===== src/rtl/acc_sched_pkg.sv =====
// Shared types and default constants for the accumulator job scheduler.
package acc_sched_pkg;

  typedef enum logic [2:0] {
    IDLE      = 3'd0,
    LAUNCH    = 3'd1,
    WAIT_DONE = 3'd2,
    WAIT_IDLE = 3'd3,
    HALT      = 3'd4
  } sched_state_e;

  localparam int DEF_CNT_BIT     = 8;
  localparam int DEF_DEPTH       = 4;
  localparam int DEF_JOBS_W      = 16;
  localparam int DEF_WDOG_CYCLES = 1024;

endpackage


===== src/rtl/acc_job_fifo.sv =====
// Job queue: DEPTH x W registered storage, pointers carry an extra wrap bit
// so full and empty are told apart without a separate counter.
module acc_job_fifo #(
  parameter int W     = 8,
  parameter int DEPTH = 4
) (
  input  logic                       clk,
  input  logic                       reset_n,
  input  logic                       push_i,
  input  logic                       pop_i,
  input  logic [W-1:0]               data_i,
  output logic [W-1:0]               data_o,
  output logic                       full_o,
  output logic                       empty_o,
  output logic [$clog2(DEPTH):0]     level_o
);

  localparam int AW = $clog2(DEPTH);

  logic [W-1:0] mem_q [DEPTH];
  logic [AW:0]  wptr_q, wptr_d;
  logic [AW:0]  rptr_q, rptr_d;
  logic         do_push, do_pop;

  assign full_o  = (wptr_q[AW] != rptr_q[AW]) && (wptr_q[AW-1:0] == rptr_q[AW-1:0]);
  assign empty_o = (wptr_q == rptr_q);
  assign level_o = wptr_q - rptr_q;
  assign data_o  = mem_q[rptr_q[AW-1:0]];

  assign do_push = push_i && !full_o;
  assign do_pop  = pop_i && !empty_o;

  always_comb begin
    wptr_d = wptr_q;
    rptr_d = rptr_q;
    if (do_push) wptr_d = wptr_q + 1'b1;
    if (do_pop)  rptr_d = rptr_q + 1'b1;
  end

  always_ff @(posedge clk or negedge reset_n) begin
    if (!reset_n) begin
      wptr_q <= '0;
      rptr_q <= '0;
    end else begin
      wptr_q <= wptr_d;
      rptr_q <= rptr_d;
    end
  end

  // Storage needs no reset: entries are only read once the pointers say valid.
  always_ff @(posedge clk) begin
    if (do_push) mem_q[wptr_q[AW-1:0]] <= data_i;
  end

endmodule


===== src/rtl/acc_job_scheduler.sv =====
// Accumulator job scheduler: queues run counts and launches them one at a time.
// Optional watchdog on WAIT_DONE is enabled with macro ACC_SCHED_WDOG_EN.
module acc_job_scheduler
  import acc_sched_pkg::*;
#(
  parameter int CNT_BIT     = DEF_CNT_BIT,
  parameter int DEPTH       = DEF_DEPTH,
  parameter int JOBS_W      = DEF_JOBS_W,
  parameter int WDOG_CYCLES = DEF_WDOG_CYCLES
) (
  input  logic                     clk,
  input  logic                     reset_n,
  input  logic                     push_valid_i,
  output logic                     push_ready_o,
  input  logic [CNT_BIT-1:0]       push_count_i,
  output logic                     start_run_o,
  output logic [CNT_BIT-1:0]       run_count_o,
  input  logic                     acc_idle_i,
  input  logic                     acc_done_i,
  output logic                     busy_o,
  output logic [$clog2(DEPTH):0]   level_o,
  output logic [JOBS_W-1:0]        jobs_done_o,
  output logic                     err_o,
  input  logic                     clear_err_i
);

  sched_state_e       state_q, state_d;
  logic [CNT_BIT-1:0] run_count_q, run_count_d;
  logic [JOBS_W-1:0]  jobs_q, jobs_d;
  logic               fifo_full, fifo_empty, fifo_pop;
  logic [CNT_BIT-1:0] fifo_head;

  assign push_ready_o = !fifo_full;

  acc_job_fifo #(
    .W     (CNT_BIT),
    .DEPTH (DEPTH)
  ) u_fifo (
    .clk     (clk),
    .reset_n (reset_n),
    .push_i  (push_valid_i && push_ready_o),
    .pop_i   (fifo_pop),
    .data_i  (push_count_i),
    .data_o  (fifo_head),
    .full_o  (fifo_full),
    .empty_o (fifo_empty),
    .level_o (level_o)
  );

`ifdef ACC_SCHED_WDOG_EN
  localparam int WDW = $clog2(WDOG_CYCLES + 1);
  logic [WDW-1:0] wdog_q, wdog_d;
  logic           err_q, err_d;
  assign err_o = err_q;
`else
  logic unused_clear_err;
  assign unused_clear_err = clear_err_i;
  assign err_o = 1'b0;
`endif

  always_comb begin
    state_d     = state_q;
    run_count_d = run_count_q;
    jobs_d      = jobs_q;
    fifo_pop    = 1'b0;
`ifdef ACC_SCHED_WDOG_EN
    wdog_d      = '0;
    err_d       = err_q;
`endif
    case (state_q)
      IDLE: begin
        // Zero-count jobs are popped and dropped without a launch.
        if (!fifo_empty && acc_idle_i) begin
          fifo_pop = 1'b1;
          if (fifo_head != '0) begin
            state_d     = LAUNCH;
            run_count_d = fifo_head;
          end
        end
      end
      LAUNCH: state_d = WAIT_DONE;
      WAIT_DONE: begin
        if (acc_done_i) begin
          jobs_d  = jobs_q + JOBS_W'(1);
          state_d = WAIT_IDLE;
        end
`ifdef ACC_SCHED_WDOG_EN
        else if (wdog_q == WDW'(WDOG_CYCLES - 1)) begin
          err_d   = 1'b1;
          state_d = HALT;
        end else begin
          wdog_d = wdog_q + WDW'(1);
        end
`endif
      end
      WAIT_IDLE: if (acc_idle_i) state_d = IDLE;
      HALT: begin
`ifdef ACC_SCHED_WDOG_EN
        if (clear_err_i) begin
          err_d   = 1'b0;
          state_d = WAIT_IDLE;
        end
`else
        state_d = IDLE;
`endif
      end
      default: state_d = IDLE;
    endcase
  end

  always_ff @(posedge clk or negedge reset_n) begin
    if (!reset_n) begin
      state_q     <= IDLE;
      run_count_q <= '0;
      jobs_q      <= '0;
`ifdef ACC_SCHED_WDOG_EN
      wdog_q      <= '0;
      err_q       <= 1'b0;
`endif
    end else begin
      state_q     <= state_d;
      run_count_q <= run_count_d;
      jobs_q      <= jobs_d;
`ifdef ACC_SCHED_WDOG_EN
      wdog_q      <= wdog_d;
      err_q       <= err_d;
`endif
    end
  end

  assign start_run_o = (state_q == LAUNCH);
  assign run_count_o = run_count_q;
  assign jobs_done_o = jobs_q;
  assign busy_o      = (state_q != IDLE) || !fifo_empty;

endmodule


===== config.mk =====
export PLATFORM = ihp-sg13g2
export DESIGN_NAME = acc_job_scheduler
export DESIGN_NICKNAME = d
export VERILOG_FILES = /design/src/rtl/acc_sched_pkg.sv /design/src/rtl/acc_job_fifo.sv /design/src/rtl/acc_job_scheduler.sv
export SDC_FILE = /design/constraint.sdc
export NUM_CORES = 1
export LEC_CHECK = 0
export BUFFER_PORTS_ARGS = -buffer_cell sg13g2_buf_2
export CORE_MARGIN = 20
export CORE_UTILIZATION = 56
export DETAILED_ROUTE_END_ITERATION = 8
export HOLD_SLACK_MARGIN = 0.06
export PLACE_DENSITY = 0.81
export SLEW_MARGIN = 10
export SYNTH_ARGS = -nofsm -noshare
export SYNTH_HDL_FRONTEND = slang
export SYNTH_SLANG_ARGS = --single-unit
export TNS_END_PERCENT = 30

===== constraint.sdc =====
create_clock -name clk -period 1.7 [get_ports clk]
set_clock_uncertainty 0.1 [all_clocks]
set_input_delay 0.17 -clock clk [delete_from_list [all_inputs] [get_ports clk]]
set_output_delay 0.17 -clock clk [all_outputs]
set_load 0.005 [all_outputs]

===== ihp-sg13g2_excerpts/config.mk =====
# From ihp-sg13g2/config.mk (excerpt)
# A value set with ?= is a default, which the design's own settings replace.
export DONT_USE_CELLS += \
sg13g2_lgcp_1 \
sg13g2_sighold \
sg13g2_slgcp_1 \
sg13g2_dfrbp_2
export CORE_MARGIN ?= 17.5
export PLACE_DENSITY ?= 0.65
export MIN_ROUTING_LAYER    ?= Metal2
export MAX_ROUTING_LAYER    ?= Metal5

===== ihp-sg13g2_excerpts/tech.lef =====
# From ihp-sg13g2/lef/sg13g2_tech.lef (excerpt)
LAYER Metal2
  TYPE ROUTING ;
  DIRECTION VERTICAL ;
  PITCH 0.48 ;
  WIDTH 0.20 ;
END Metal2
LAYER Metal3
  TYPE ROUTING ;
  DIRECTION HORIZONTAL ;
  PITCH 0.42 ;
  WIDTH 0.20 ;
END Metal3
LAYER Metal4
  TYPE ROUTING ;
  DIRECTION VERTICAL ;
  PITCH 0.48 ;
  WIDTH 0.20 ;
END Metal4
LAYER Metal5
  TYPE ROUTING ;
  DIRECTION HORIZONTAL ;
  PITCH 0.42 ;
  WIDTH 0.20 ;
END Metal5
# From ihp-sg13g2/lef/sg13g2_stdcell.lef (excerpt)
SITE CoreSite
  CLASS CORE ;
  SIZE 0.48 BY 3.78 ;
END CoreSite

===== ihp-sg13g2_excerpts/setRC.tcl =====
# From ihp-sg13g2/setRC.tcl (excerpt)
# kohm/um and pF/um, for estimates until the routed wires are extracted.
set_layer_rc -layer Metal2 -resistance 2.53519E-03 -capacitance 1.69121E-04
set_layer_rc -layer Metal3 -resistance 1.54329E-03 -capacitance 1.82832E-04
set_layer_rc -layer Metal4 -resistance 6.31424E-04 -capacitance 1.66454E-04
set_layer_rc -layer Metal5 -resistance 6.84051E-04 -capacitance 8.57431E-05
set_wire_rc -signal -resistance 2.07259E-03 -capacitance 1.73072E-04
set_wire_rc -clock -resistance 2.48603E-03 -capacitance 1.44812E-04

===== ihp-sg13g2_excerpts/cells.lib =====
/* Excerpt of the cell library that the flow read, with its values unchanged. Cells: for some kinds
   of gate, the type with the most total area after synthesis of run 1. It also covers part of the
   worst setup path after layout of run 1. Delay tables are given for some arcs of that path, cut to
   the rows and columns near its slews and loads. Where several tables fit an arc's edges, the
   slowest sets its delay; tables that set no delay on this path are left out. Everything else is
   left out. */
/* ihp-sg13g2/lib/sg13g2_stdcell_typ_1p20V_25C.lib */
library (sg13g2_stdcell_typ_1p20V_25C) {
  delay_model : table_lookup;
  capacitive_load_unit (1,pf);
  leakage_power_unit : "1pW";
  time_unit : "1ns";
  voltage_unit : "1V";
  nom_temperature : 25;
  nom_voltage : 1.2;
  operating_conditions (sg13g2_stdcell_typ_1p20V_25C) {
    process : 1;
    temperature : 25;
    voltage : 1.2;
  }
  lu_table_template (TIMING_DELAY_7x7ds1) {
    variable_1 : input_net_transition;
    variable_2 : total_output_net_capacitance;
  }
  cell (sg13g2_a221oi_1) {
    area : 14.5152;
    pin (Y) {
      direction : "output";
      function : "!((A1*A2)+(B1*B2)+C1)";
      max_capacitance : 0.3;
      timing () {
        related_pin : "B1";
        timing_sense : negative_unate;
        timing_type : combinational;
        when : "(A1 * !A2 * B2 * !C1)";
        cell_fall (TIMING_DELAY_7x7ds1) {
          index_1 ("0.0966, 0.174, 0.3294");
          index_2 ("0.001, 0.0234, 0.039");
          values ( \
            "0.0772352, 0.182867, 0.247744", \
            "0.0973099, 0.22022, 0.288454", \
            "0.125271, 0.279726, 0.35872" \
          );
        }
      }
    }
    pin (A1) {
      direction : "input";
      capacitance : 0.00296655;
    }
    pin (A2) {
      direction : "input";
      capacitance : 0.00300247;
    }
    pin (B1) {
      direction : "input";
      capacitance : 0.00292453;
    }
    pin (B2) {
      direction : "input";
      capacitance : 0.00302059;
    }
    pin (C1) {
      direction : "input";
      capacitance : 0.0028559;
    }
  }
  cell (sg13g2_buf_2) {
    area : 9.072;
    pin (X) {
      direction : "output";
      function : "A";
      max_capacitance : 0.6;
      timing () {
        related_pin : "A";
        timing_sense : positive_unate;
        timing_type : combinational;
        cell_rise (TIMING_DELAY_7x7ds1) {
          index_1 ("0.0186, 0.0966");
          index_2 ("0.001, 0.0468");
          values ( \
            "0.0560683, 0.126202", \
            "0.0935084, 0.164723" \
          );
        }
        cell_fall (TIMING_DELAY_7x7ds1) {
          index_1 ("0.0966, 0.174");
          index_2 ("0.001, 0.0468");
          values ( \
            "0.0973287, 0.160149", \
            "0.121182, 0.185907" \
          );
        }
      }
    }
    pin (A) {
      direction : "input";
      capacitance : 0.00261926;
    }
  }
  cell (sg13g2_dfrbpq_1) {
    area : 48.9888;
    cell_leakage_power : 510.516;
    pin (Q) {
      direction : "output";
      function : "IQ";
      max_capacitance : 0.3;
      timing () {
        related_pin : "CLK";
        timing_sense : non_unate;
        timing_type : rising_edge;
        cell_rise (TIMING_DELAY_7x7ds1) {
          index_1 ("0.0186, 0.0966");
          index_2 ("0.001, 0.0234, 0.039");
          values ( \
            "0.156312, 0.221556, 0.264872", \
            "0.193883, 0.259702, 0.303134" \
          );
        }
      }
    }
    pin (CLK) {
      direction : "input";
      capacitance : 0.00276968;
    }
    pin (D) {
      direction : "input";
      capacitance : 0.00141962;
    }
    pin (RESET_B) {
      direction : "input";
      capacitance : 0.00508666;
    }
    ff (IQ,IQN) {
      clear : "RESET_B'";
      clocked_on : "CLK";
      next_state : "D";
    }
  }
  cell (sg13g2_mux2_1) {
    area : 18.144;
    cell_leakage_power : 246.339;
    pin (X) {
      direction : "output";
      function : "(!S*A0)+(S*A1)";
      max_capacitance : 0.3;
    }
    pin (A0) {
      direction : "input";
      capacitance : 0.00278055;
    }
    pin (A1) {
      direction : "input";
      capacitance : 0.00288461;
    }
    pin (S) {
      direction : "input";
      capacitance : 0.00505031;
    }
  }
  cell (sg13g2_mux4_1) {
    area : 38.1024;
    pin (X) {
      direction : "output";
      function : "(A0*(!S0*!S1))+(A1*(S0*!S1))+(A2*(!S0*S1))+(A3*(S0*S1))";
      max_capacitance : 0.3;
      timing () {
        related_pin : "S0";
        timing_sense : negative_unate;
        timing_type : combinational;
        when : "(A2 * !A3 * S1)";
        cell_fall (TIMING_DELAY_7x7ds1) {
          index_1 ("0.0966, 0.174");
          index_2 ("0.001, 0.0234");
          values ( \
            "0.234428, 0.315231", \
            "0.259685, 0.3404" \
          );
        }
      }
    }
    pin (A0) {
      direction : "input";
      capacitance : 0.0027824;
    }
    pin (A1) {
      direction : "input";
      capacitance : 0.00275974;
    }
    pin (A2) {
      direction : "input";
      capacitance : 0.00278105;
    }
    pin (A3) {
      direction : "input";
      capacitance : 0.00284281;
    }
    pin (S0) {
      direction : "input";
      capacitance : 0.00824878;
    }
    pin (S1) {
      direction : "input";
      capacitance : 0.00501805;
    }
  }
  cell (sg13g2_nor4_2) {
    area : 21.7728;
    pin (Y) {
      direction : "output";
      function : "!(A+B+C+D)";
      max_capacitance : 0.6;
      timing () {
        related_pin : "A";
        timing_sense : negative_unate;
        timing_type : combinational;
        cell_rise (TIMING_DELAY_7x7ds1) {
          index_1 ("0.0186, 0.0966, 0.174");
          index_2 ("0.001, 0.0468");
          values ( \
            "0.111204, 0.386114", \
            "0.13666, 0.41212", \
            "0.153314, 0.431654" \
          );
        }
      }
    }
    pin (A) {
      direction : "input";
      capacitance : 0.00575888;
    }
    pin (B) {
      direction : "input";
      capacitance : 0.00571716;
    }
    pin (C) {
      direction : "input";
      capacitance : 0.00567206;
    }
    pin (D) {
      direction : "input";
      capacitance : 0.00553397;
    }
  }
  cell (sg13g2_o21ai_1) {
    area : 9.072;
    pin (Y) {
      direction : "output";
      function : "!((A1+A2)*B1)";
      max_capacitance : 0.3;
      timing () {
        related_pin : "A2";
        timing_sense : negative_unate;
        timing_type : combinational;
        cell_rise (TIMING_DELAY_7x7ds1) {
          index_1 ("0.0186, 0.0966");
          index_2 ("0.001, 0.0234");
          values ( \
            "0.0584838, 0.216364", \
            "0.0878974, 0.251992" \
          );
        }
      }
    }
    pin (A1) {
      direction : "input";
      capacitance : 0.00337155;
    }
    pin (A2) {
      direction : "input";
      capacitance : 0.0033406;
    }
    pin (B1) {
      direction : "input";
      capacitance : 0.00320963;
    }
  }
  cell (sg13g2_xnor2_1) {
    area : 14.5152;
    cell_leakage_power : 194.767;
    pin (Y) {
      direction : "output";
      function : "!(A^B)";
      max_capacitance : 0.3;
    }
    pin (A) {
      direction : "input";
      capacitance : 0.00562179;
    }
    pin (B) {
      direction : "input";
      capacitance : 0.00508831;
    }
  }
}

# Word level (Yosys, flattened, before mapping)
# Memories as Yosys holds them, arrays and structs flattened.
# Index checks and enable logic that the tools add are counted.
# classes
mux	9
reduce_logical	14
eq_ne	10
add_sub_neg	4
# op_table
operator	count
16-bit by 1-bit adder with 16-bit output (second input constant)	1
3-bit 2-to-1 mux	4
3-bit one-hot mux with 4 select lines	1
2-bit != test (second input constant)	4
8-bit nonzero test	1
3-bit by 1-bit adder with 3-bit output (second input constant)	2
3-bit by 2-bit == test with 1-bit output (second input constant)	2
1-bit logical AND	5
1-bit 2-to-1 mux	4
4-bit AND reduction	1
3-bit by 1-bit == test with 1-bit output (second input constant)	1
3-bit == test	1
3-bit logical NOT	1
3-bit AND reduction	1
3-bit nonzero test	1
3-bit subtractor	1
2-bit == test	1
1-bit logical NOT	2
2-bit AND reduction	1
1-bit logical OR	1
1-bit != test	1
# word_totals
reg_bits	33
memories	1
input_bits	14
ram_bits	32
wordCells	43
output_inout_bits	31
# mem_list
name	depth	word_bits	rd	rd_ports_with_merged_regs	wr	line_no	rtl
u_fifo.mem_q	4	8	1	0	1	acc_job_fifo.sv:20	logic [W-1:0] mem_q [DEPTH];

# Longest topological paths before layout
# Gate-level depths: netlist of run 1.
# depth
ltp_word	7
mapped_depth	7

# Modules after synthesis
# Synthesis of run 1 repeated with hierarchy kept, for this count alone.
# unflattened
hier_cells	217
area_unflattened_um2	5269.0
# by_module_without_submodules
mod	cells_each	area_each_um2	seq_area_each_um2	n_inst
acc_job_fifo	122	3231.4	1861.6	1
acc_job_scheduler	95	2037.6	1273.7	1

# Least setup slack after synthesis of run 1
# No wires, ideal clock.
# synth_path
kind	register to register
startpoint	reg u_fifo.rptr_q[0]
endpoint	reg state_q[0]
t_arrival_ns	1.111
stages_incl_launch_ff	8
period_less_slack_ns	1.330
setup_slack_ns	0.370
setup_ns	0.119
required_time_ns	1.481
cell_sequence	dfrbpq_1 buf_8 buf_4 mux4_1 nor4_1 a221oi_1 buf_2 a21o_1
# synth_between
elab_chain_len	5
word_cells_on_any_way	8
cone_classes	eq/ne (3); reduce/logical (4); memory (1)
# synth_lines
element	line_no	rtl
start: declaration	acc_job_fifo.sv:22	logic [AW:0] rptr_q, rptr_d;
start signal: assignment	acc_job_fifo.sv:46	rptr_q <= rptr_d;
parallel branches: the longest is 4 deep, another holds memory 4 x 8 bit	-	
4-bit AND reduction (no line) *	-	
end signal: assignment	acc_job_scheduler.sv:121	state_q <= state_d;
end: declaration	acc_job_scheduler.sv:27	sched_state_e state_q, state_d;
# Mark *: on every way between the ends.
# A chain may end at the register's enable or synchronous reset.

# Final worst setup path of run 1
# layout_path
startpoint	reg u_fifo.rptr_q[0]
endpoint	reg run_count_q[4], in the netlist run_count_o[4]
# layout_between
elab_chain_len	4
word_cells_on_any_way	6
cone_classes	eq/ne (1); reduce/logical (4); memory (1)
# layout_lines
element	line_no	rtl
parallel branches: the longest is 4 deep, another holds memory 4 x 8 bit	-	
end signal: assignment	acc_job_scheduler.sv:122	run_count_q <= run_count_d;
end: declaration	acc_job_scheduler.sv:28	logic [CNT_BIT-1:0] run_count_q, run_count_d;
# Parallel ways; which one is timed is not known.

# Use of the excerpt's cells after synthesis of run 1
# synth_cells_by_type
lib_cell	count	area_um2
dfrbpq_1	64	3135.3
mux2_1	32	580.6
xnor2_1	22	319.3
mux4_1	8	304.8
o21ai_1	10	90.7
buf_2	6	54.4
nor4_2	1	21.8
a221oi_1	1	14.5
types not in the excerpt (21)	87	811.0
total	231	5332.5

# Cell delays on the worst setup path of the routed design of run 1
# Extracted parasitics: loads include the wires, and delays are computed at the effective capacitance, not at the whole load.
# layout_path_start
kind	register to register
launch_clk_at_ns	0.3313
# layout_path_arcs
lib_cell	pins	edges	input_wire_delay_ns	input_transition_ns	output_load_pF	cell_delay_ns	out_arrival_ns
dfrbpq_1	CLK to Q	rise to rise	0.0000	0.0318	0.0113	0.1927	0.5240
buf_2	A to X	rise to rise	0.0001	0.0551	0.0213	0.1048	0.6289
buf_4	A to X	rise to rise	0.0002	0.0539	0.1041	0.1722	0.8013
mux4_1	S0 to X	rise to fall	0.0019	0.1148	0.0160	0.2942	1.0974
nor4_2	A to Y	fall to rise	0.0003	0.0795	0.0096	0.1827	1.2804
a221oi_1	B1 to Y	rise to fall	0.0002	0.1409	0.0105	0.1378	1.4183
buf_2	A to X	fall to fall	0.0001	0.1113	0.0359	0.1495	1.5680
o21ai_1	A2 to Y	fall to rise	0.0008	0.0686	0.0038	0.0976	1.6664
# layout_capture
t_arrival_ns	1.6664
required_time_ns	1.8010
setup_slack_ns	0.1346

==> results of run 1 <==
[routing by layer]
layer	vias to the layer above	global-route usage [%]	wire length [um]
Metal1	1054	-	-
Metal2	845	16.67	4728
Metal3	35	9.976	3600
Metal4	0	0	128
Metal5	-	0	0
[sequential cells by signal, summed over array words and instances, names as in the netlist]
name,flops
u_fifo.wptr_q,3
u_fifo.rptr_q,3
run_count_o,8
state_q,2
jobs_done_o,16
u_fifo.mem_q,32
[worst max-delay path, cell delays in order (launching register included)]
cell and delay, ns:
dfrbpq_1 0.19, buf_2 0.10, buf_4 0.17, mux4_1 0.29, nor4_2 0.18, a221oi_1 0.14, buf_2 0.15, o21ai_1 0.10
[synth_stat cells]
master / count
and4_1: 1
buf_1: 5
inv_1: 14
nor4_1: 3
nor3_1: 2
mux4_1: 8
and2_1: 4
mux2_1: 32
nor4_2: 1
nor2_1: 5
nand4_1: 8
nand3b_1: 1
nor2b_1: 4
a21o_1: 1
tiehi: 1
nand2_1: 6
nand3_1: 17
buf_8: 1
and3_1: 2
dfrbpq_1: 64
o21ai_1: 10
buf_2: 6
tielo: 1
xor2_1: 6
xnor2_1: 22
nor3_2: 1
a221oi_1: 1
buf_4: 2
nand2b_1: 2
[stage by stage]
step	utilization, %	instances	power (W)	hold slack (ns)	setup WS [ns]
finish	71.92	343	0.006016	0.1790	0.1346
floorplan	-	262	0.004358	0.1670	0.3697
global route	71.92	343	0.006300	0.1969	0.004856
global placement	65.23	313	0.004855	0.1699	0.1327
CTS	71.64	342	0.006054	0.1853	0.07636
detailed placement	65.23	313	0.004919	0.1742	0.1033
[what timing repair did]
action	CTS	global route
setup endpoints to repair	0	11
gates resized for setup	0	1
setup buffers	0	1
hold buffers	12	0
hold endpoints to repair	46	0
[worst paths after layout]
path	from	to	slack, ns
hold / removal	jobs_done_o[15]$_DFFE_PN0P_	jobs_done_o[15]$_DFFE_PN0P_	0.18
hold reg to reg	jobs_done_o[15]$_DFFE_PN0P_	jobs_done_o[15]$_DFFE_PN0P_	0.18
setup reg to reg	u_fifo.rptr_q[0]$_DFFE_PN0P_	run_count_o[4]$_DFFE_PN0P_	0.13
max in group asynchronous	reset_n	jobs_done_o[15]$_DFFE_PN0P_	0.69
min in group asynchronous	reset_n	u_fifo.wptr_q[1]$_DFFE_PN0P_	0.36
setup / recovery	u_fifo.rptr_q[0]$_DFFE_PN0P_	run_count_o[4]$_DFFE_PN0P_	0.13
[cells by family after synthesis]
group,share of synthesized area (%)
other,0.2722
XOR/XNOR,7.622
AO/OA/AOI/OAI,2.212
buffers and inverters,4.117
multiplexers,16.60
flip-flops,58.80
AND/OR/NAND/NOR,10.38
[power by group]
part	total [W]	switching, W	internal, W
Clock	0.00110	0.000394	0.000708
Combinational	0.00173	0.000752	0.000978
Sequential	0.00318	0.000246	0.00294
Total	0.00602	0.00139	0.00462
[cell type report]
type	instances	share of cell area, %
clock buffer	17	5.947
timing repair buffer	78	11.73
inverter	14	1.156
multi-input combinational	137	29.96
sequential	64	47.58
tie	33	3.634
==> results.py, run 1 <==
metrics = {
    "setup_path": {
        "worstPathMaxFanout": 8,
        "cp-end-kind": "register",
        "start_kind": "register",
        "cp.arrival_ns": 1.67,
        "critPathRequiredTime_ns": 1.80,
        "reg2reg_depth": 7,
        "worstSetupPathType": "reg -> reg",
    },
    "place": {
        "place.gp.congestion": 0.5163,
        "port_buffers": 42,
        "dpl_cell_area_um2": 5977,
        "hpwlAfterDp_um": 6337,
    },
    "clock_tree": {
        "path_clk_slew_ns": 0.03,
        "cts_root_buffer": "buf_4",
        "h-tree-depth": 4,
        "cts_buffers": 17,
        "clk_latency_ns": 0.33,
        "numClockSinks": 64,
        "clk_path_buf_depth": 2,
        "cts_tree": "done",
    },
    "die": {
        "fp.dieArea_um2": 18930,
        "coreArea_um2": 9163,
        "row_count": 25,
        "die_w_um": 137.6,
        "start_util_pct": 58.20,
        "fp.dieH_um": 137.6,
        "ios": 45,
        "nWellTaps": 0,
    },
    "routing": {
        "drtIter0Drc": 113,
        "ant_nets": 0,
        "routed_wl_um": 8457,
        "viasPerCell": 5.638,
        "first_pass_iters": 4,
        "route.vias.total": 1934,
        "wl_per_cell_um": 24.66,
        "drc_errors": 0,
    },
    "logic_synthesis": {
        "synth_area_per_cell_um2": 23.08,
        "synth.ff_latch_count": 64,
        "ys_types": 29,
        "yosys-top-cells-area": "dfrbpq_1, mux2_1, xnor2_1",
        "synth-seq-area-share_pct": 58.80,
        "yosysWarningCount": 1,
        "synthesis.area_um2": 5333,
        "syn_inst": 231,
        "synth_top_cell_by_area": "dfrbpq_1",
        "synth_top_area_share_pct": 58.80,
    },
    "sta": {
        "finalMaxSlewViolations": 0,
        "worstMarginPinSlew_ns": 0.7398,
        "slew-limit-headroom_pct": 70.50,
        "timing.final.crit_share_pct": 92.08,
        "fmax_ghz": 0.6388,
        "hold_viol_final": 0,
        "finalCriticalPeriod_ns": 1.565,
        "finalSetupViolations": 0,
        "fin_setup_tns_ns": 0,
        "drv_fanout": 1,
        "rsz0062_at_grt": "false",
    },
    "layout": {
        "nFillCells": 370,
        "final_cell_area_um2": 6590,
        "final_cell_mix": "dfrbpq_1, buf_2, mux2_1, tiehi, xnor2_1",
        "area_delta_synth_final_pct": 23.58,
        "final_nets": 359,
        "antenna_cells": 0,
        "final_common_cell": "dfrbpq_1",
        "regArea_um2": 3135,
        "drive_gt1_share_pct": 19.83,
        "multi_input_area_um2": 1974,
    },
    "grt": {
        "first_global_vias": 2084,
        "grt_pass1_wl_um": 13330,
        "grt_start_max_net_pins": 17,
        "grt_antenna_before_repair": 0,
        "overflow": 0,
        "grtUsageTotal_pct": 6.453,
    },
    "status": {
        "violations": "max-fanout violations",
        "status": "finished, violations left",
    },
    "power_and_ir_drop": {
        "cellLeakagePower_nw": 214.3,
        "powerDensity_nw_per_um2": 913.0,
        "ir_worst_vdd_mv": 6.703,
    },
    "run": {
        "cap_violations": 0,
    },
    "hold_path": {
        "hp-class": "reg -> reg",
        "hold_path_depth": 1,
    },
}
Power figures use the tool's default switching activity.
==> run 2: changes to the inputs <==
- CORE_MARGIN: 20 -> 25
- PLACE_DENSITY: 0.81 -> 0.79
- REMOVE_ABC_BUFFERS: default -> 1
==> run 2 against run 1 <==
The flow still finishes with violations (max-fanout violations). Global-route usage is 0.66 points lower. Sequential cell count stayed put. Clock power hardly changed. Worst hold slack better by 0.0042 ns. Setup slack worse by 0.029 ns. Highest routed layer unchanged. Sequential power hardly changed. Largest cell class unchanged. First-iteration DRC count is 5.3% lower. Combinational power hardly changed. Largest power group unchanged. Critical path depth is 2 lower.
==> results.py, run 2 (synthesized netlist as in run 1, its figures left out) <==
metrics = {
    "grt": {
        "grtUsageTotal_pct": 5.795,
        "grt_antenna_before_repair": 0,
        "grt_pass1_wl_um": 13560,
        "grt_start_max_net_pins": 17,
        "first_global_vias": 2065,
        "overflow": 0,
    },
    "clock_tree": {
        "cts_setup_buffers": 0,
        "cts_tree": "done",
        "numClockSinks": 64,
        "clk_latency_ns": 0.34,
        "clk_path_buf_depth": 2,
        "path_clk_slew_ns": 0.03,
        "cts_root_buffer": "buf_4",
        "h-tree-depth": 4,
        "cts_buffers": 17,
    },
    "setup_path": {
        "path_cells": "xor2_1 -> nor3_2 -> inv_1 -> nand4_1 -> mux2_1",
        "cp-end-kind": "register",
        "critPathSlowestCell": "nand4_1",
        "max_stage_delay_ns": 0.62,
        "worstSetupPathType": "reg -> reg",
        "cp.arrival_ns": 1.71,
        "critPathRequiredTime_ns": 1.81,
        "worstPathMaxFanout": 8,
        "start_kind": "register",
    },
    "layout": {
        "drive_gt1_share_pct": 18.66,
        "regArea_um2": 3135,
        "area_delta_synth_final_pct": 23.17,
        "antenna_cells": 0,
        "final_nets": 359,
        "largest_reg_flops": 32,
        "final_cell_mix": "dfrbpq_1, buf_2, mux2_1, tiehi, xnor2_1",
        "fin_cells": 343,
        "nFillCells": 384,
        "final_common_cell": "dfrbpq_1",
        "multi_input_area_um2": 1963,
    },
    "run": {
        "cap_violations": 0,
    },
    "routing": {
        "drc_errors": 0,
        "drtIter0Drc": 107,
        "route.vias.total": 1918,
        "wl_metal4_um": 38,
        "routed_wl_um": 8506,
        "wl_per_cell_um": 24.80,
        "highest_layer": "Metal4",
        "viasPerCell": 5.592,
        "ant_nets": 0,
        "first_pass_iters": 4,
        "drt-metal2-wl_um": 4761,
        "dr_wl_metal3_um": 3706,
    },
    "power_and_ir_drop": {
        "ir_worst_vdd_mv": 18.87,
        "powerDensity_nw_per_um2": 911.8,
        "cellLeakagePower_nw": 213.5,
    },
    "die": {
        "nWellTaps": 0,
        "start_util_pct": 58.20,
        "ios": 45,
        "row_count": 25,
        "fp.dieH_um": 147.6,
        "fp.dieArea_um2": 21780,
        "coreArea_um2": 9163,
        "die_w_um": 147.6,
    },
    "sta": {
        "timing.final.crit_share_pct": 93.78,
        "rsz0062_at_grt": "true",
        "drv_fanout": 1,
        "finalCriticalPeriod_ns": 1.594,
        "fin_ws_ns": 0.1057,
        "slew-limit-headroom_pct": 70.26,
        "hold_viol_final": 0,
        "finalSetupViolations": 0,
        "finalMaxSlewViolations": 0,
        "worstMarginPinSlew_ns": 0.7458,
        "fmax_ghz": 0.6272,
    },
    "place": {
        "port_buffers": 42,
        "hpwlAfterDp_um": 6485,
        "dpl.cell_count": 314,
        "post-place-ws_ns": 0.07844,
        "place.gp.congestion": 0.5203,
    },
    "hold_path": {
        "hp-class": "reg -> reg",
    },
    "status": {
        "violations": "max-fanout violations",
        "status": "finished, violations left",
    },
}
[run 2: cell count changes in the layout (fill, tap and decap cells not counted)]
cell and change:
buf_2 -2, nor4_1 +1, buf_1 +3, buf_4 -1
nor4_2 -1
[run 2: routing by layer]
metal | vias to the layer above | GRT usage (%)
Metal1 | 1059 | -
Metal2 | 849 | 15.15
Metal3 | 10 | 8.772
Metal4 | 0 | 0
Metal5 | - | 0
[run 2: final cells by class]
type / count / area share, %
inverter: 14 / 1.160
timing repair buffer: 78 / 11.60
sequential: 64 / 47.73
tie: 33 / 3.646
multi-input combinational: 137 / 29.89
clock buffer: 17 / 5.967
[run 2: final timing paths]
check                      slack, ns                          from  cells after the start                      endpoint
max                             0.11  u_fifo.rptr_q[1]$_DFFE_PN0P_                      5  u_fifo.mem_q[2][1]$_DFFE_PP_
min                             0.18   jobs_done_o[15]$_DFFE_PN0P_                      1   jobs_done_o[15]$_DFFE_PN0P_
max reg2reg                     0.11  u_fifo.rptr_q[1]$_DFFE_PN0P_                      5  u_fifo.mem_q[2][1]$_DFFE_PP_
min reg2reg                     0.18   jobs_done_o[15]$_DFFE_PN0P_                      1   jobs_done_o[15]$_DFFE_PN0P_
max in group asynchronous       0.81                       reset_n                      4   jobs_done_o[13]$_DFFE_PN0P_
min in group asynchronous       0.29                       reset_n                      2    jobs_done_o[1]$_DFFE_PN0P_
[run 2: through the flow]
step                total power (W)  util (%)  cell area, um^2  hold slack, ns   TNS [ns]
global placement           0.004848     65.19             5973          0.1704          0
detailed placement         0.004906     65.19             5973          0.1742          0
floorplan                  0.004280         -             5414          0.1670     -1.074
finish                     0.005989     71.68             6568          0.1833          0
CTS                        0.006038     71.60             6561          0.1856          0
global route               0.006333     71.68             6568          0.1969  -0.001287
[run 2: power by group]
group	switching [W]	internal, W
registers	0.000248	0.00294
clock network	0.000397	0.000708
logic	0.000728	0.000969
[run 2: worst max-delay path: cells and delay by family, from the launching register on]
kind	cells	cell delay, ns
muxes	1	0.26
xor gates and xnor gates	1	0.15
and+or+nand+nor	2	0.69
buffers and inverters	1	0.06
DFF	1	0.21
[run 2: repair_timing]
item | CTS | global route
hold buffers | 12 | 0
gates resized for setup | 0 | 2
setup endpoints to repair | 0 | 14
endpoints found under the hold margin | 44 | 0
==> run 3: changes to the inputs <==
- ABC_AREA: default -> 1
==> run 3 against run 2 <==
Via count increased by 23%. Utilization increased by 1.8 points. Area after synthesis decreased by 0.37%. Critical path type unchanged. Final area increased by 2.5%. Routed wire length increased by 12%. Critical endpoint is now run_count_o[2]$_DFFE_PN0P_. Synthesized cell count increased by 34%. Setup slack improved by 0.024 ns. Largest cell class unchanged. Combinational power decreased by 5%. Sequential share of layout area decreased by 1.1 points. Maximum frequency increased by 1.6%. Count of clock-buffer cells in the layout unchanged. The flow still finishes with violations (max-fanout violations). Critical path depth increased by 5.
==> results.py, run 3 <==
metrics = {
    "layout": {
        "regArea_um2": 3137,
        "final_common_cell": "nand2_1",
        "fin_cells": 434,
        "multi_input_area_um2": 1956,
        "drive_gt1_share_pct": 18.20,
        "largest_reg_flops": 32,
        "final_cell_mix": "nand2_1, dfrbpq_1, buf_2",
        "area_delta_synth_final_pct": 26.67,
        "final_nets": 450,
        "nFillCells": 407,
        "antenna_cells": 0,
    },
    "grt": {
        "grt_start_max_net_pins": 17,
        "grt_antenna_before_repair": 0,
        "grtUsageTotal_pct": 6.305,
        "grt_use_metal4_pct": 0,
        "grt_use_metal3_pct": 9.610,
        "overflow": 0,
        "first_global_vias": 2385,
        "busiest_layer": "Metal2",
        "grt_pass1_wl_um": 15020,
        "metal2_usage_pct": 16.40,
    },
    "die": {
        "die_w_um": 147.4,
        "row_count": 25,
        "nWellTaps": 0,
        "fp.dieH_um": 147.4,
        "fp.dieArea_um2": 21730,
        "ios": 45,
        "start_util_pct": 57.98,
        "coreArea_um2": 9163,
    },
    "sta": {
        "hold_viol_final": 0,
        "fin_setup_tns_ns": 0,
        "finalCriticalPeriod_ns": 1.570,
        "drv_fanout": 1,
        "slew-limit-headroom_pct": 90.57,
        "timing.final.crit_share_pct": 92.35,
        "finalSetupViolations": 0,
        "worstMarginPinSlew_ns": 0.2364,
        "fmax_ghz": 0.6369,
        "rsz0062_at_grt": "false",
        "finalMaxSlewViolations": 0,
        "fin_ws_ns": 0.1300,
    },
    "logic_synthesis": {
        "synth_common_cells": "nand2_1, dfrbpq_1, o21ai_1",
        "synth_top_area_share_pct": 59.02,
        "ys_types": 23,
        "yosysWarningCount": 1,
        "synth_area_per_cell_um2": 17.19,
        "synth_top_cell_by_area": "dfrbpq_1",
        "yosys-top-cells-area": "dfrbpq_1, nand2_1, o21ai_1",
        "synthFlopType": "dfrbpq_1",
        "synthesis.area_um2": 5313,
        "synth_most_common_cell": "nand2_1",
        "synth-seq-area-share_pct": 59.02,
        "syn_inst": 309,
        "synth.ff_latch_count": 64,
    },
    "power_and_ir_drop": {
        "powerDensity_nw_per_um2": 865.5,
        "ir_worst_vdd_mv": 17.88,
        "cellLeakagePower_nw": 199.1,
        "p_total_w": 0.005824,
    },
    "setup_path": {
        "cp-end-kind": "register",
        "critical_path.top_delay_family": "simple AND/OR/NAND/NOR gates",
        "worstSetupPathType": "reg -> reg",
        "cp.arrival_ns": 1.67,
        "worstPathMaxFanout": 8,
        "critPathRequiredTime_ns": 1.80,
        "start_kind": "register",
        "max_stage_delay_ns": 0.23,
        "path_cells": "inv_2 -> buf_2 -> nand2b_1 -> nand3_1 -> nand3_1 -> nor4_1 -> nand2_1 -> nand2_1 -> buf_8 -> mux2_1",
        "cp_num_buf_inv": 3,
        "critPathSlowestCell": "dfrbpq_2",
    },
    "clock_tree": {
        "cts_buffers": 17,
        "numClockSinks": 64,
        "h-tree-depth": 4,
        "path_clk_slew_ns": 0.03,
        "cts_setup_buffers": 0,
        "cts_tree": "done",
        "cts_root_buffer": "buf_4",
        "clk_latency_ns": 0.32,
        "clk_path_buf_depth": 2,
    },
    "hold_path": {
        "hp-class": "reg -> reg",
    },
    "routing": {
        "viasPerCell": 5.452,
        "wl_per_cell_um": 21.98,
        "ant_nets": 0,
        "first_pass_iters": 4,
        "routed_wl_um": 9538,
        "drtIter0Drc": 164,
        "drc_errors": 0,
        "route.vias.total": 2366,
    },
    "place": {
        "post-place-ws_ns": 0.08471,
        "port_buffers": 42,
        "hpwlAfterDp_um": 7346,
        "dpl.cell_count": 405,
        "place.gp.congestion": 0.5112,
    },
    "status": {
        "violations": "max-fanout violations",
        "status": "finished, violations left",
    },
    "run": {
        "cap_violations": 0,
    },
}
==> run 3: cell count changes in the layout (fill, tap and decap cells not counted), sizes merged, moves of 6 or more <==
| cell | delta |
|---|---|
| nand2b | +14 |
| nand2 | +67 |
| o21ai | +24 |
| mux2 | -24 |
| mux4 | -8 |
| inv | +17 |
| a21oi | +6 |
==> run 3: report_power, final <==
part / switching [W] / total, W / internal (W)
logic: 0.000840 / 0.00162 / 0.000776
registers: 0.000261 / 0.00311 / 0.00285
clock network: 0.000389 / 0.00110 / 0.000706
==> run 3: kinds of logic (layout without fill, tap and decap cells) <==
logic type             Yosys count  in the layout  share of synthesized area, %
flip-flops                      64             64                         59.02
AND/OR/NAND/NOR                137            137                         21.31
XOR/XNOR                        21             21                         5.738
other                            2             33                        0.2732
multiplexers                     8              8                         2.732
AO/OA/AOI/OAI                   40             40                         6.831
buffers and inverters           37            131                         4.098
==> run 3: area by class of cell <==
class	instances	area share, %
Clock buffer	17	5.824
Inverter	31	2.642
Multi-Input combinational cell	206	29.06
Sequential cell	64	46.62
Tie cell	33	3.559
Timing Repair Buffer	83	12.29
==> run 3: path summary, 6_finish.rpt <==
kind                                               from  slack [ns]                           to  cells past startpoint
setup / recovery           u_fifo.rptr_q[0]$_DFFE_PN0P_        0.13   run_count_o[2]$_DFFE_PN0P_                     10
hold / removal              jobs_done_o[15]$_DFFE_PN0P_        0.18  jobs_done_o[15]$_DFFE_PN0P_                      1
setup reg to reg           u_fifo.rptr_q[0]$_DFFE_PN0P_        0.13   run_count_o[2]$_DFFE_PN0P_                     10
hold reg to reg             jobs_done_o[15]$_DFFE_PN0P_        0.18  jobs_done_o[15]$_DFFE_PN0P_                      1
max in group asynchronous                       reset_n        0.73   run_count_o[2]$_DFFE_PN0P_                      4
min in group asynchronous                       reset_n        0.33   run_count_o[6]$_DFFE_PN0P_                      2
==> run 3: timing repair <==
action / in CTS / in global routing
gates resized for setup: 0 / 8
hold buffers: 12 / 0
setup endpoints to repair: 0 / 15
hold endpoints to repair: 40 / 0
==> run 3: through the flow <==
step | hold WS (ns) | utilization, % | cell area, um^2
global placement | 0.1731 | 66.81 | 6122
detailed placement | 0.1751 | 66.81 | 6122
global route | 0.1981 | 73.45 | 6730
floorplan | 0.1657 | - | 5494
finish | 0.1844 | 73.45 | 6730
CTS | 0.1894 | 73.23 | 6710
==> run 3: per-layer routing <==
layer | share of wire [%] | up-vias | wire length (um)
Metal4 | 2.6 | 2 | 249
Metal1 | - | 1264 | -
Metal3 | 43 | 45 | 4086
Metal2 | 54 | 1055 | 5196
Metal5 | 0.063 | - | 6
